--- config.mk ---
export PLATFORM = asap7
export DESIGN_NAME = alu_bus_master
export DESIGN_NICKNAME = d
export VERILOG_FILES = /design/src/rtl/alu_bus_pkg.sv /design/src/rtl/alu_bus_timeout_ctr.sv /design/src/rtl/alu_bus_master.sv
export SDC_FILE = /design/constraint.sdc
export NUM_CORES = 1
export LEC_CHECK = 0
export ABC_CLOCK_PERIOD_IN_PS = 260
export BUFFER_PORTS_ARGS = -buffer_cell BUFx4_ASAP7_75t_R
export CAP_MARGIN = 20
export CORE_MARGIN = 1.5
export CORE_UTILIZATION = 50
export CORNER = TC
export DETAILED_ROUTE_END_ITERATION = 6
export GPL_TIMING_DRIVEN = 0
export PLACE_DENSITY = 0.78
export SYNTH_ARGS = -nofsm -noshare
export SYNTH_HDL_FRONTEND = slang
export SYNTH_SLANG_ARGS = --single-unit
export TNS_END_PERCENT = 10
--- constraint.sdc ---
# times in ps, capacitances in fF
create_clock -name clk -period 260 [get_ports clk]
set_input_delay 39 -clock clk [delete_from_list [all_inputs] [get_ports clk]]
set_output_delay 39 -clock clk [all_outputs]
set_load 1 [all_outputs]
--- src/rtl/alu_bus_pkg.sv ---
// rtl/alu_bus_pkg.sv - shared opcode/state types for the byte-serial ALU control bus
package alu_bus_pkg;

    typedef enum logic [1:0] {
        OP_ADD = 2'd0,
        OP_SUB = 2'd1,
        OP_MUL = 2'd2,
        OP_DIV = 2'd3
    } alu_op_e;

    typedef enum logic [3:0] {
        ST_IDLE,
        ST_START,
        ST_GAP,
        ST_OP_AH,
        ST_OP_A,
        ST_OP_B,
        ST_WAIT,
        ST_CAP0,
        ST_CAP1,
        ST_RESP
    } bus_state_e;

    function automatic logic [1:0] op_result_bytes(input alu_op_e op);
        return (op == OP_MUL || op == OP_DIV) ? 2'd2 : 2'd1;
    endfunction

    function automatic logic op_has_hi_operand(input alu_op_e op);
        return op == OP_DIV;
    endfunction

endpackage

--- src/rtl/alu_bus_timeout_ctr.sv ---
// rtl/alu_bus_timeout_ctr.sv - loadable down-counter with expiry flag for the WAIT phase
module alu_bus_timeout_ctr #(
    parameter int W = 8
) (
    input  logic         clk,
    input  logic         rst_n,
    input  logic         load,
    input  logic [W-1:0] load_val,
    input  logic         dec,
    output logic         expired
);

    logic [W-1:0] cnt;

    always_ff @(posedge clk or negedge rst_n) begin
        if (!rst_n) begin
            cnt <= '0;
        end else if (load) begin
            cnt <= load_val;
        end else if (dec && cnt != '0) begin
            cnt <= cnt - 1'b1;
        end
    end

    assign expired = (cnt == '0);

endmodule

--- src/rtl/alu_bus_master.sv ---
// rtl/alu_bus_master.sv - serialises one ALU command onto INBUS and returns the packed result
module alu_bus_master
    import alu_bus_pkg::*;
#(
    parameter int TIMEOUT_CYCLES = 255,
    parameter int DATA_W         = 8
) (
    input  logic              clk,
    input  logic              rst_n,
    input  logic              cmd_valid,
    output logic              cmd_ready,
    input  logic [1:0]        cmd_op,
    input  logic [15:0]       cmd_a,
    input  logic [7:0]        cmd_b,
    output logic              rsp_valid,
    input  logic              rsp_ready,
    output logic [15:0]       rsp_data,
    output logic [7:0]        rsp_rem,
    output logic              rsp_timeout,
    output logic [DATA_W-1:0] alu_inbus,
    output logic              alu_start,
    input  logic [DATA_W-1:0] alu_outbus,
    input  logic              alu_finish
);

    localparam int CTR_W = (TIMEOUT_CYCLES > 1) ? $clog2(TIMEOUT_CYCLES) : 1;

    bus_state_e        state, state_d;
    alu_op_e           op_q;
    logic [15:0]       a_q;
    logic [7:0]        b_q;
    logic [DATA_W-1:0] byte0, byte1;
    logic              tmo_q;
    logic              expired;

    // Reloaded every non-WAIT cycle so WAIT always starts from a full budget.
    alu_bus_timeout_ctr #(.W(CTR_W)) u_tmo (
        .clk      (clk),
        .rst_n    (rst_n),
        .load     (state != ST_WAIT),
        .load_val (CTR_W'(TIMEOUT_CYCLES - 1)),
        .dec      (state == ST_WAIT),
        .expired  (expired)
    );

    always_ff @(posedge clk or negedge rst_n) begin
        if (!rst_n) begin
            state <= ST_IDLE;
        end else begin
            state <= state_d;
        end
    end

    always_comb begin
        state_d   = state;
        cmd_ready = 1'b0;
        alu_start = 1'b0;
        alu_inbus = '0;
        rsp_valid = 1'b0;
        case (state)
            ST_IDLE: begin
                cmd_ready = 1'b1;
                if (cmd_valid) state_d = ST_START;
            end
            ST_START: begin
                alu_start = 1'b1;
                alu_inbus = {6'b0, op_q};
                state_d   = ST_GAP;
            end
            ST_GAP: begin
                alu_inbus = {6'b0, op_q};
                state_d   = op_has_hi_operand(op_q) ? ST_OP_AH : ST_OP_A;
            end
            ST_OP_AH: begin
                alu_inbus = a_q[15:8];
                state_d   = ST_OP_A;
            end
            ST_OP_A: begin
                alu_inbus = a_q[7:0];
                state_d   = ST_OP_B;
            end
            ST_OP_B: begin
                alu_inbus = b_q;
                state_d   = ST_WAIT;
            end
            ST_WAIT: begin
                if (alu_finish) begin
                    state_d = (op_result_bytes(op_q) == 2'd2) ? ST_CAP0 : ST_RESP;
                end else if (expired) begin
                    state_d = ST_RESP;
                end
            end
            ST_CAP0: state_d = ST_RESP;
            ST_RESP: begin
                rsp_valid = 1'b1;
                if (rsp_ready) state_d = ST_IDLE;
            end
            default: state_d = ST_IDLE;
        endcase
    end

    always_ff @(posedge clk or negedge rst_n) begin
        if (!rst_n) begin
            op_q  <= OP_ADD;
            a_q   <= '0;
            b_q   <= '0;
            byte0 <= '0;
            byte1 <= '0;
            tmo_q <= 1'b0;
        end else begin
            case (state)
                ST_IDLE: begin
                    if (cmd_valid) begin
                        op_q  <= alu_op_e'(cmd_op);
                        a_q   <= cmd_a;
                        b_q   <= cmd_b;
                        byte0 <= '0;
                        byte1 <= '0;
                        tmo_q <= 1'b0;
                    end
                end
                ST_WAIT: begin
                    if (alu_finish) byte0 <= alu_outbus;
                    else if (expired) tmo_q <= 1'b1;
                end
                ST_CAP0: byte1 <= alu_outbus;
                default: ;
            endcase
        end
    end

    // MUL returns product lo/hi; DIV returns remainder then quotient.
    always_comb begin
        rsp_data    = '0;
        rsp_rem     = '0;
        rsp_timeout = 1'b0;
        if (state == ST_RESP) begin
            rsp_timeout = tmo_q;
            if (!tmo_q) begin
                case (op_q)
                    OP_MUL:  rsp_data = {byte1, byte0};
                    OP_DIV: begin
                        rsp_data = {8'h00, byte1};
                        rsp_rem  = byte0;
                    end
                    default: rsp_data = {8'h00, byte0};
                endcase
            end
        end
    end

endmodule

## Yosys cells after proc, flatten, opt, wreduce, memory -nomap -nowiden

Cells that the tools add are included.

- Add/sub/neg operators: 1
- Eq/ne operators: 18
- Mux-type cells: 29
- Reductions and logical operators: 14

Operators by type and width:

| cell | count |
|---|---|
| $mux W8 | 7 |
| $pmux W4 S9 | 1 |
| $mux W16 | 2 |
| $pmux W16 S2 | 1 |
| $pmux W8 S2 | 2 |
| $pmux W8 S4 | 1 |
| $mux W4 | 5 |
| $eq A4 B3 Y1 const B | 4 |
| $ne A2 B2 Y1 const B | 5 |
| $eq A4 B2 Y1 const B | 2 |
| $logic_not A8 Y1 | 1 |
| $reduce_bool A8 Y1 | 1 |
| $sub A8 B1 Y8 const B | 1 |
| $mux W1 | 7 |
| $eq A2 B2 Y1 const B | 3 |
| $reduce_and A3 Y1 | 2 |
| $reduce_bool A2 Y1 | 3 |
| $eq A4 B1 Y1 const B | 1 |
| $eq A4 B4 Y1 const B | 1 |
| $logic_not A4 Y1 | 1 |
| $ne A4 B3 Y1 const B | 1 |
| $reduce_and A2 Y1 | 2 |
| $reduce_and A4 Y1 | 1 |
| $mux W3 | 1 |
| 6 further kinds | 6 |

- Bits in registers: 55
- Input port bits: 39
- Output and inout port bits: 36
- Word-level logic and storage cells: 70

## Depth between registers and ports, before layout

Gate-level depths: netlist of the first run.

- Depth in word-level cells: 7
- Gate-level depth with buffers: 7
- Depth with buffers taken out: 4

## Cells and area by module

Synthesis of the first run repeated with hierarchy kept, for this count alone.

- Cells, all modules: 316
- Area total of the unflattened synthesis: 45.533 sq um

Modules (own cells, without submodules):

| module | instances | cells each | area an instance (sq um) | sequential area each (sq um) |
|---|---|---|---|---|
| alu_bus_master | 1 | 257 | 37.544 | 17.817 |
| alu_bus_timeout_ctr | 1 | 59 | 7.990 | 3.033 |

## Worst setup path before layout of the first run

Ideal clock, no wire load.

- Path kind: register to output
- From: register state[2]
- To: output rsp_data[10]
- Arrival time: 240.3 ps
- Required time: 221.0 ps
- Setup slack: -19.3 ps
- Stages on the path, launching flop included: 8
- Buffers on the path: 3
- Cell sequence: DFFASRHQNx1 > BUFx12f > INVx8 > OR4x1 > BUFx6f > OR4x2 > BUFx12f > NOR2x2

- Longest elaborated chain between the ends: 2

RTL lines:

| element | RTL line | text |
|---|---|---|
| start: declaration | alu_bus_master.sv:28 | `bus_state_e state, state_d;` |
| start signal: assignment | alu_bus_master.sv:50 | `state <= state_d;` |
| $eq A4 B4 Y1 | alu_bus_master.sv:137 | `if (state == ST_RESP) begin` |
| $mux W16 | alu_bus_master.sv:137 |  |
| end: declaration | alu_bus_master.sv:17 | `output logic [15:0] rsp_data,` |

No other way between the ends.

## Worst setup path after layout of the first run

- From: register state[2]
- To: output rsp_data[13]

The elaborated chain is that of the path after synthesis.

==> results.txt, run 1 <==
Post-Syn Area -> 44.4 um2
design area -> 62.0 um2
Gate Count Post-Synth -> 301
RSZ-0062 raised after global routing -> true
Synth area leader -> DFFASRHQNx1
initial drt markers -> 100
Final Max Tran Viols -> 0
Rows -> 34
sequential cell area fraction in the yosys report -> 46.9%
clock tree buffer depth -> 2
Final ANT Viol Nets -> 0
pin count of the biggest net entering global routing -> 56
die width -> 12.4 um
register area -> 20.8 um2
Arr. time, crit path -> 324 ps
drt via density -> 6.33
die area -> 154 um2
number of max-cap violations -> 0
CTS Buf Count -> 5
Total Wirelength -> 999 um
Port Buf Inserts -> 74
total power -> 1220 uW
Clock Skew -> 9.19 ps
Setup WS post-layout -> -103 ps
vias in the first global route -> 3339
RePlAce Congestion -> 0.539
period utilisation layout -> 140%
DP HPWL -> 734 um
prevailing post-synth register cell -> DFFASRHQNx1
Die Y -> 12.4 um
num ports -> 75
CTS tree -> done
first-pass GRT wire length -> 1.59 mm
Final #Nets -> 516
area delta synth->final -> 39.6%
filler cell count -> 429
Hold WC Path Type -> input pin to async pin
DP Worst Slack -> -43.6 ps
register bit total from synthesis -> 55
Ys Warns -> 1
Mean Syn Cell Area -> 0.148 um2
Final Hold Viols -> 0
clock period minus worst slack -> 363 ps
Initial Util -> 51.5%
clk slew on worst S/H paths -> 52 ps
Clock Latency Late Sink -> 61 ps
Final Setup Violations -> 79
synth top area cells -> DFFASRHQNx1 (47%), NOR2x1 (7.7%), AO21x1 (5.9%)
Setup crit start kind -> flip-flop
fmax -> 2750 MHz
worst slew pin tran -> 146 ps
r2r startpoint -> state[2]
Vias -> 3457
GRT overflow -> 0
fraction of layout cells with a size suffix above 1 -> 40.6%
crit-path max FO -> 8
clk sinks -> 55
Yosys top cell area share -> 46.9%
violated checks -> setup timing
status -> complete, but fails checks
DRC -> 0
pwr/cell area -> 19600 nW/um2
Peak VDD IR -> 6370 uV
Worst Setup End Kind -> output pin
Final Util -> 71.9%
Rel. slew slack -> 54.5%
DR pass1 iterations -> 4
crit path launch -> state[2]
Worst EP required -> 221 ps
H-tree levels -> 2
CORE AREA -> 86.3 um2
wire per inst -> 1.83 um
Root Driver -> BUFx2
area of the multi-input gates -> 20.0 um2
Total GRT Usage -> 7.98%
Leak Pwr -> 0.0531 uW
asr flop ratio synth -> 100%
Cell variety after synth -> 33
R2R depth -> 8
Area after DPL -> 56.3 um2
ANT cells -> 0
Crit Path Category -> flip-flop to output pin
[critical path, cell delays in order (launching register included)]
cell	delay, ps
DFFASRHQNx1	68
BUFx12	28
INVx8	6
OR4x1	50
OR4x2	53
BUFx12f	26
NOR2x2	12
BUFx6f	17
[layout make-up]
cell class / count / area share, %
timing repair buffer: 116 / 18.7
buffer: 21 / 4.61
inverter: 34 / 2.63
sequential: 55 / 33.6
clock buffer: 7 / 0.987
tie: 55 / 3.88
multi-input combinational: 189 / 32.2
clock inverter: 1 / 0.165
tap: 68 / 3.20
[power breakdown]
group / leakage (uW) / switching [uW] / internal [uW]
combinational: 0.0429 / 292 / 342
sequential: 0.00935 / 94.1 / 373
clock: 0.000776 / 78.1 / 39.0
[metrics by stage]
| step | hold WS (ps) | instances | setup TNS (ps) |
|---|---|---|---|
| after floorplan | 17.8 | 355 | -117 |
| after global placement | 58.9 | 497 | -1169 |
| after detailed placement | 59.3 | 497 | -1192 |
| after CTS | 0.263 | 542 | -3814 |
| after global routing | 10.0 | 546 | -4402 |
| final | 6.77 | 546 | -3724 |
[layout by cell type, fill, tap and decap left out, types with 2 or more instances in the layout]
master       instances
AND3x4               2
BUFx6f              28
BUFx3                4
NOR2x1              38
OR4x2                4
AND4x2               4
TIEHIx1             55
DFFASRHQNx1         55
OA21x2               9
INVx1               30
BUFx2               48
BUFx4               43
AO21x1              30
NOR2x2              11
OAI21x1             12
AO32x1              10
INVx2                3
AND2x4               2
BUFx4f              18
XOR2x2               2
OR3x1                5
OA211x2              8
AO221x1             11
OAI22x1              2
AND3x1              14
AND4x1               3
NAND2x1             14
[flip-flops by register name, summed over array words and instances, names as in the netlist]
register and flops:
a_q 16, tmo_q 1, state 4, b_q 8
byte1 8, op_q 2, byte0 8, u_tmo.cnt 8
[repair_timing]
item                                    CTS  global route
resized for setup                        63            21
setup buffers                             4             0
endpoints found under the setup margin   49            82
pin swaps                                 3            10
hold buffers                             33             5
endpoints found under the hold margin    40             5
[metal layers]
| layer | wire length (um) | up-vias | GRT usage [%] |
|---|---|---|---|
| M1 | - | 1328 | - |
| M2 | 342 | 1846 | 17.8 |
| M3 | 507 | 228 | 16.6 |
| M4 | 89 | 55 | 1.68 |
| M5 | 60 | 0 | 2.80 |
| M6 | 0 | 0 | 0 |
| M7 | 0 | - | 0 |
[final timing paths]
kind                           endpoint  slack [ps]
setup / recovery           rsp_data[13]        -103
hold / removal             u_tmo.cnt[1]           7
setup reg to reg               byte1[1]         -24
hold reg to reg                   tmo_q          61
max in group asynchronous  u_tmo.cnt[0]         210
min in group clk                 a_q[1]          13
[logic make-up after synthesis]
logic type / Yosys count / synth area share (%)
compound gates: 84 / 20.8
xor+xnor: 2 / 0.722
buf+inv: 56 / 8.80
flops: 55 / 46.9
other cells: 1 / 0.0985
simple gates: 103 / 22.7
[cells in the mapped netlist, types with 4 or more instances]
cell and number:
AND3x1 16, BUFx2 13, NOR2x2 10, OA211x2 8, OA21x2 9, NAND2x1 14
AO221x1 11, BUFx6f 4, AND4x2 4, INVx1 33, AO32x1 10, NOR2x1 39
OR3x1 5, OR4x2 4, AO21x1 30, DFFASRHQNx1 55, OAI21x1 12
(Power assumes the default switching activity.)
==> run 2, diff against run 1 <==
- ABC_CLOCK_PERIOD_IN_PS: 260 -> 300
- CORE_ASPECT_RATIO: not set -> 0.5
- clock period: 260 -> 300 ps (I/O delays scaled with it)
==> results.txt, run 2 (synthesis results as in run 1) <==
CTS tree -> done
M4 WL -> 115 um (+29%)
total power -> 1060 uW (-13%)
drt via density -> 6.87 (+8.5%)
clk sinks -> 55 (unchanged)
clk slew on worst S/H paths -> 31 ps (-21 ps)
Min Hold Slack -> -3.68 ps (-10.4 ps)
CTS Buf Count -> 5 (unchanged)
pin count of the biggest net entering global routing -> 56 (unchanged)
Vias -> 3388 (-2.0%)
fmax -> 2760 MHz
Leak Pwr -> 0.0495 uW (-6.7%)
DR pass1 iterations -> 4 (unchanged)
wire per inst -> 1.97 um (+7.9%)
pwr/cell area -> 18100 nW/um2 (-7.9%)
Rel. slew slack -> 53.0% (-1.6 points)
fraction of layout cells with a size suffix above 1 -> 35.7% (-4.9 points)
clock period minus worst slack -> 362 ps
status -> complete, but fails checks
Worst EP required -> 255 ps (+34 ps)
Final #Nets -> 483 (-6.4%)
Crit Path Category -> flip-flop to output pin
H-tree levels -> 2 (unchanged)
most frequent cells in the layout -> DFFASRHQNx1 (55), TIEHIx1 (55), BUFx4 (53), NOR2x1 (38), INVx1 (31)
vias in the first global route -> 3161 (-5.3%)
RePlAce Congestion -> 0.521 (-3.4%)
worst slew pin tran -> 151 ps (+4.99 ps)
period utilisation layout -> 121%
initial drt markers -> 70 (-30%)
Rows -> 24 (-29%)
Arr. time, crit path -> 317 ps (-7 ps)
Final Setup Violations -> 35 (-56%)
violated checks -> hold timing, setup timing
Final ANT Viol Nets -> 0 (unchanged)
die area -> 158 um2 (+2.2%)
Setup crit start kind -> flip-flop
Total GRT Usage -> 7.63% (-0.34 points)
Root Driver -> BUFx4
GRT overflow -> 0 (unchanged)
M3 wire length -> 482 um (-4.9%)
clock tree buffer depth -> 2 (unchanged)
Clock Latency Late Sink -> 59 ps (about the same)
DRC -> 0 (unchanged)
WL M2 -> 332 um (-2.9%)
num ports -> 75 (unchanged)
number of max-cap violations -> 0 (unchanged)
Die Y -> 9.67 um (-22%)
Total Wirelength -> 973 um (-2.6%)
Worst Setup End Kind -> output pin
crit-path max FO -> 8 (unchanged)
RSZ-0062 raised after global routing -> true
Final Max Tran Viols -> 0 (unchanged)
Port Buf Inserts -> 74 (unchanged)
Setup WS post-layout -> -61.9 ps (+41.2 ps)
area delta synth->final -> 31.6%
Initial Util -> 51.6% (+0.10 points)
DR top layer -> M5
max reg flops -> 16 (unchanged)
first-pass GRT wire length -> 1.54 mm (-3.5%)
Hold WC Path Type -> input pin to async pin
die width -> 16.3 um (+31%)
Clock Skew -> 3.54 ps (-5.65 ps)
Peak VDD IR -> 4730 uV (-26%)
CORE AREA -> 86.1 um2 (-0.20%)
Final Hold Viols -> 5 (+5)
DP HPWL -> 753 um (+2.5%)
ANT cells -> 0 (unchanged)
largest register by flop count -> a_q
filler cell count -> 470 (+9.6%)
[run 2: timing repair]
action / CTS / global route
pin swaps: 4 / 7
gates resized for setup: 44 / 15
hold buffers: 1 / 0
setup buffers: 7 / 1
setup endpoints to repair: 35 / 38
endpoints found under the hold margin: 2 / 0
[run 2: through the flow]
step           util (%)  TNS, ps  worst slack [ps]  cell area (um2)  std cells
3_5_place_dp       64.8     -271             -18.8             55.7        477
3_3_place_gp       64.8     -260             -18.2             55.7        477
2_1_floorplan         -        0              14.7             46.8        355
4_1_cts            67.6    -1601             -64.4             58.2        493
6_report           67.9    -1527             -61.9             58.5        493
5_1_grt            67.9    -1802             -69.2             58.5        493
[run 2: cell type report]
class	instances	area, um2	share of cell area, %
inverter	34	1.62	2.77
sequential	55	20.8	35.7
clock inverter	2	0.175	0.299
timing repair buffer	83	9.14	15.6
clock buffer	6	0.714	1.22
tap	48	1.40	2.39
multi-input combinational	189	19.7	33.7
buffer	21	2.46	4.21
tie	55	2.41	4.11
[run 2: critical path, cell delays in order (launching register included)]
cell	delay [ps]
DFFASRHQNx1	63
BUFx12	28
INVx8	6
OR4x1	45
OR4x2	54
BUFx12f	25
NOR2x2	13
BUFx6f	17
[run 2: report_power, final]
part	internal, uW	switching, uW	leakage (uW)	total (uW)
sequential	325	81.3	0.00935	406
combinational	285	249	0.0391	533
clock	48.0	70.4	0.00111	118
total	657	400	0.0495	1060
[run 2: final timing paths]
kind,depth (start not counted),end,startpoint,slack [ps]
max,7,rsp_data[8],state[2],-62
max reg2reg,7,byte1[5],state[2],11
min reg2reg,1,tmo_q,tmo_q,64
min in group clk,2,a_q[15],cmd_a[15],5
max in group asynchronous,1,b_q[3],rst_n,255
min,1,byte1[5],rst_n,-4
[run 2: routing by layer]
| metal | track usage (%) | up-vias |
|---|---|---|
| M7 | 0 | - |
| M6 | 0 | 0 |
| M5 | 2.22 | 0 |
| M4 | 2.82 | 55 |
| M3 | 15.6 | 248 |
| M2 | 16.4 | 1823 |
| M1 | - | 1262 |
==> run 3, diff against run 2 <==
- ABC_AREA: not set -> 1
- CORE_UTILIZATION: 50 -> 52
- CTS_BUF_LIST: not set -> BUFx8_ASAP7_75t_R
- PLACE_DENSITY: 0.78 -> 0.8
- REMOVE_ABC_BUFFERS: not set -> 1
==> results.txt, run 3 <==
Final #Nets -> 552 (+14%)
Worst EP required -> 255 ps (about the same)
WL M2 -> 381 um (+15%)
die width -> 16.5 um (+0.94%)
Port Buf Inserts -> 74 (unchanged)
filler cell count -> 463 (-1.5%)
synth top area cells -> DFFASRHQNx1 (44%), AND3x1 (7.2%), AO21x1 (7.2%)
vias in the first global route -> 3238 (+2.4%)
Cell variety after synth -> 27 (-18%)
number of max-cap violations -> 0 (unchanged)
CTS Buf Count -> 5 (unchanged)
Yosys top cell area share -> 44.1% (-2.8 points)
Setup crit start kind -> flip-flop
crit-path max FO -> 25 (+17)
H-tree levels -> 2 (unchanged)
prevailing post-synth register cell -> DFFASRHQNx1
register-to-register setup slack -> -6 ps (-18 ps)
pin count of the biggest net entering global routing -> 56 (unchanged)
Die Y -> 9.74 um (+0.80%)
first-pass GRT wire length -> 1.59 mm (+3.7%)
most common cell in the netlist -> INVx1
Final ANT Viol Nets -> 0 (unchanged)
Synth area leader -> DFFASRHQNx1
Commonest cells post-synth -> INVx1 (56), DFFASRHQNx1 (55), AND3x1 (39), AO21x1 (39), NOR2x1 (37)
Final Max Tran Viols -> 0 (unchanged)
fraction of layout cells with a size suffix above 1 -> 32.3% (-3.4 points)
CORE AREA -> 87.1 um2 (+1.2%)
Clock Latency Late Sink -> 50 ps (-10 ps)
Worst Setup End Kind -> output pin
Worst setup endpoint -> cmd_ready
Vias -> 3543 (+4.6%)
RSZ-0062 raised after global routing -> true
Initial Util -> 54.2% (+2.6 points)
Ys Warns -> 1 (unchanged)
initial drt markers -> 59 (-16%)
GRT overflow -> 0 (unchanged)
R2R depth -> 6 (-1)
Crit Path Category -> flip-flop to output pin
Mean Syn Cell Area -> 0.132 um2 (-11%)
Leak Pwr -> 0.0558 uW (+13%)
Rows -> 24 (unchanged)
worst slew pin tran -> 147 ps (-3.88 ps)
Final Hold Viols -> 0 (-5)
M3 wire length -> 462 um (-4.1%)
area of the multi-input gates -> 23.6 um2 (+20%)
Fin Setup TNS -> -446 ps (+1081 ps)
max reg flops -> 16 (unchanged)
Area after DPL -> 57.2 um2 (+2.7%)
FF-to-FF End -> byte0[0]
DP HPWL -> 677 um (-10%)
register area -> 20.8 um2 (unchanged)
Setup WS post-layout -> -25.5 ps (+36.4 ps)
pwr/cell area -> 18000 nW/um2 (-0.75%)
design area -> 63.2 um2 (+8.1%)
area delta synth->final -> 33.7%
num ports -> 75 (unchanged)
wire per inst -> 1.81 um (-8.0%)
crit path launch -> state[1]
clk sinks -> 55 (unchanged)
Gate Count Post-Synth -> 359 (+19%)
r2r startpoint -> state[1]
die area -> 161 um2 (+1.7%)
period utilisation layout -> 108% (-12 points)
fmax -> 3070 MHz (+11%)
Hold WC Path Type -> input pin to async pin
Peak VDD IR -> 5110 uV (+8.0%)
Post-Syn Area -> 47.3 um2 (+6.4%)
M4 WL -> 121 um (+5.2%)
most frequent cells in the layout -> INVx1 (55), DFFASRHQNx1 (55), TIEHIx1 (55), BUFx4 (46)
ANT cells -> 0 (unchanged)
RePlAce Congestion -> 0.535 (+2.7%)
placed cells -> 521 (+9.2%)
sequential cell area fraction in the yosys report -> 44.1% (-2.8 points)
final non-filler cell total -> 562 (+14%)
largest register by flop count -> a_q
Total GRT Usage -> 7.61% (-0.017 points)
Rel. slew slack -> 54.2% (+1.2 points)
drt via density -> 6.30 (-8.3%)
clock period minus worst slack -> 325 ps (-36.4 ps)
Clock Skew -> 3.29 ps (-0.243 ps)
status -> complete, but fails checks
clock tree buffer depth -> 2 (unchanged)
asr flop ratio synth -> 100% (unchanged)
register bit total from synthesis -> 55 (unchanged)
Root Driver -> BUFx8
hold_buf cts -> 0 (-1)
violated checks -> setup timing
DRC -> 0 (unchanged)
DR pass1 iterations -> 4 (unchanged)
Final Setup Violations -> 41 (+17%)
CTS tree -> done
clk slew on worst S/H paths -> 19 ps (-12 ps)
Arr. time, crit path -> 280 ps (-36 ps)
Total Wirelength -> 1.02 mm (+4.8%)
[run 3: critical path: stages (launching register included)]
cell and delay [ps]:
DFFASRHQNx1 77, BUFx6f 29, NAND2x2 18, NOR2x2 44, BUFx4 51
[run 3: repair_timing]
| action | in CTS | in global routing |
|---|---|---|
| setup buffers | 23 | 5 |
| pin swaps | 33 | 21 |
| gates resized for setup | 16 | 42 |
| setup endpoints to repair | 69 | 67 |
| cloned | 4 | 1 |
[run 3: power breakdown]
part / total (uW) / internal [uW] / switching [uW]
clock network: 128 / 59.3 / 68.3
logic: 627 / 290 / 337
registers: 381 / 317 / 63.3
total: 1130 / 667 / 468
[run 3: layer usage]
metal	GRT usage, %	vias to the layer above
M7	0	-
M6	0	0
M5	2.80	2
M4	3.03	53
M3	13.8	230
M2	17.8	1865
M1	-	1393
[run 3: kinds of logic after synthesis]
logic type,Yosys count,share of synthesized area (%)
compound gates,73,15.8
other cells,1,0.0925
simple gates,150,29.7
buf+inv,76,8.88
flops,55,44.1
xor+xnor,4,1.36
[run 3: how the worst min path moves through the flow]
stage	startpoint	endpoint	depth (start not counted)
2_1_floorplan	rst_n	a_q[0]	0
3_3_place_gp	byte1[4]	byte1[4]	1
3_5_place_dp	byte1[5]	byte1[5]	1
4_1_cts	rst_n	byte1[0]	1
5_1_grt	rst_n	byte1[0]	1
6_report	rst_n	byte1[0]	1
[run 3: area by class of cell]
class                   count  share of cell area [%]
multi-input cells         232                    37.3
clock inverters             3                   0.231
repair buffers            102                    17.4
clock buffers               5                    1.38
inverters                  62                    4.66
flip-flops and latches     55                    33.0
tie cells                  55                    3.81
well taps                  48                    2.21
[run 3: through the flow]
| stage | utilization (%) | hold WS, ps | total power, uW | setup slack (ps) |
|---|---|---|---|---|
| 3_5_place_dp | 65.7 | 57.1 | 878 | -60.4 |
| 5_1_grt | 72.6 | 14.9 | 1170 | -29.2 |
| 3_3_place_gp | 65.7 | 56.4 | 871 | -57.5 |
| 6_report | 72.6 | 11.9 | 1130 | -25.5 |
| 2_1_floorplan | - | 23.8 | 768 | -14.4 |
| 4_1_cts | 70.6 | 21.1 | 1100 | -21.7 |
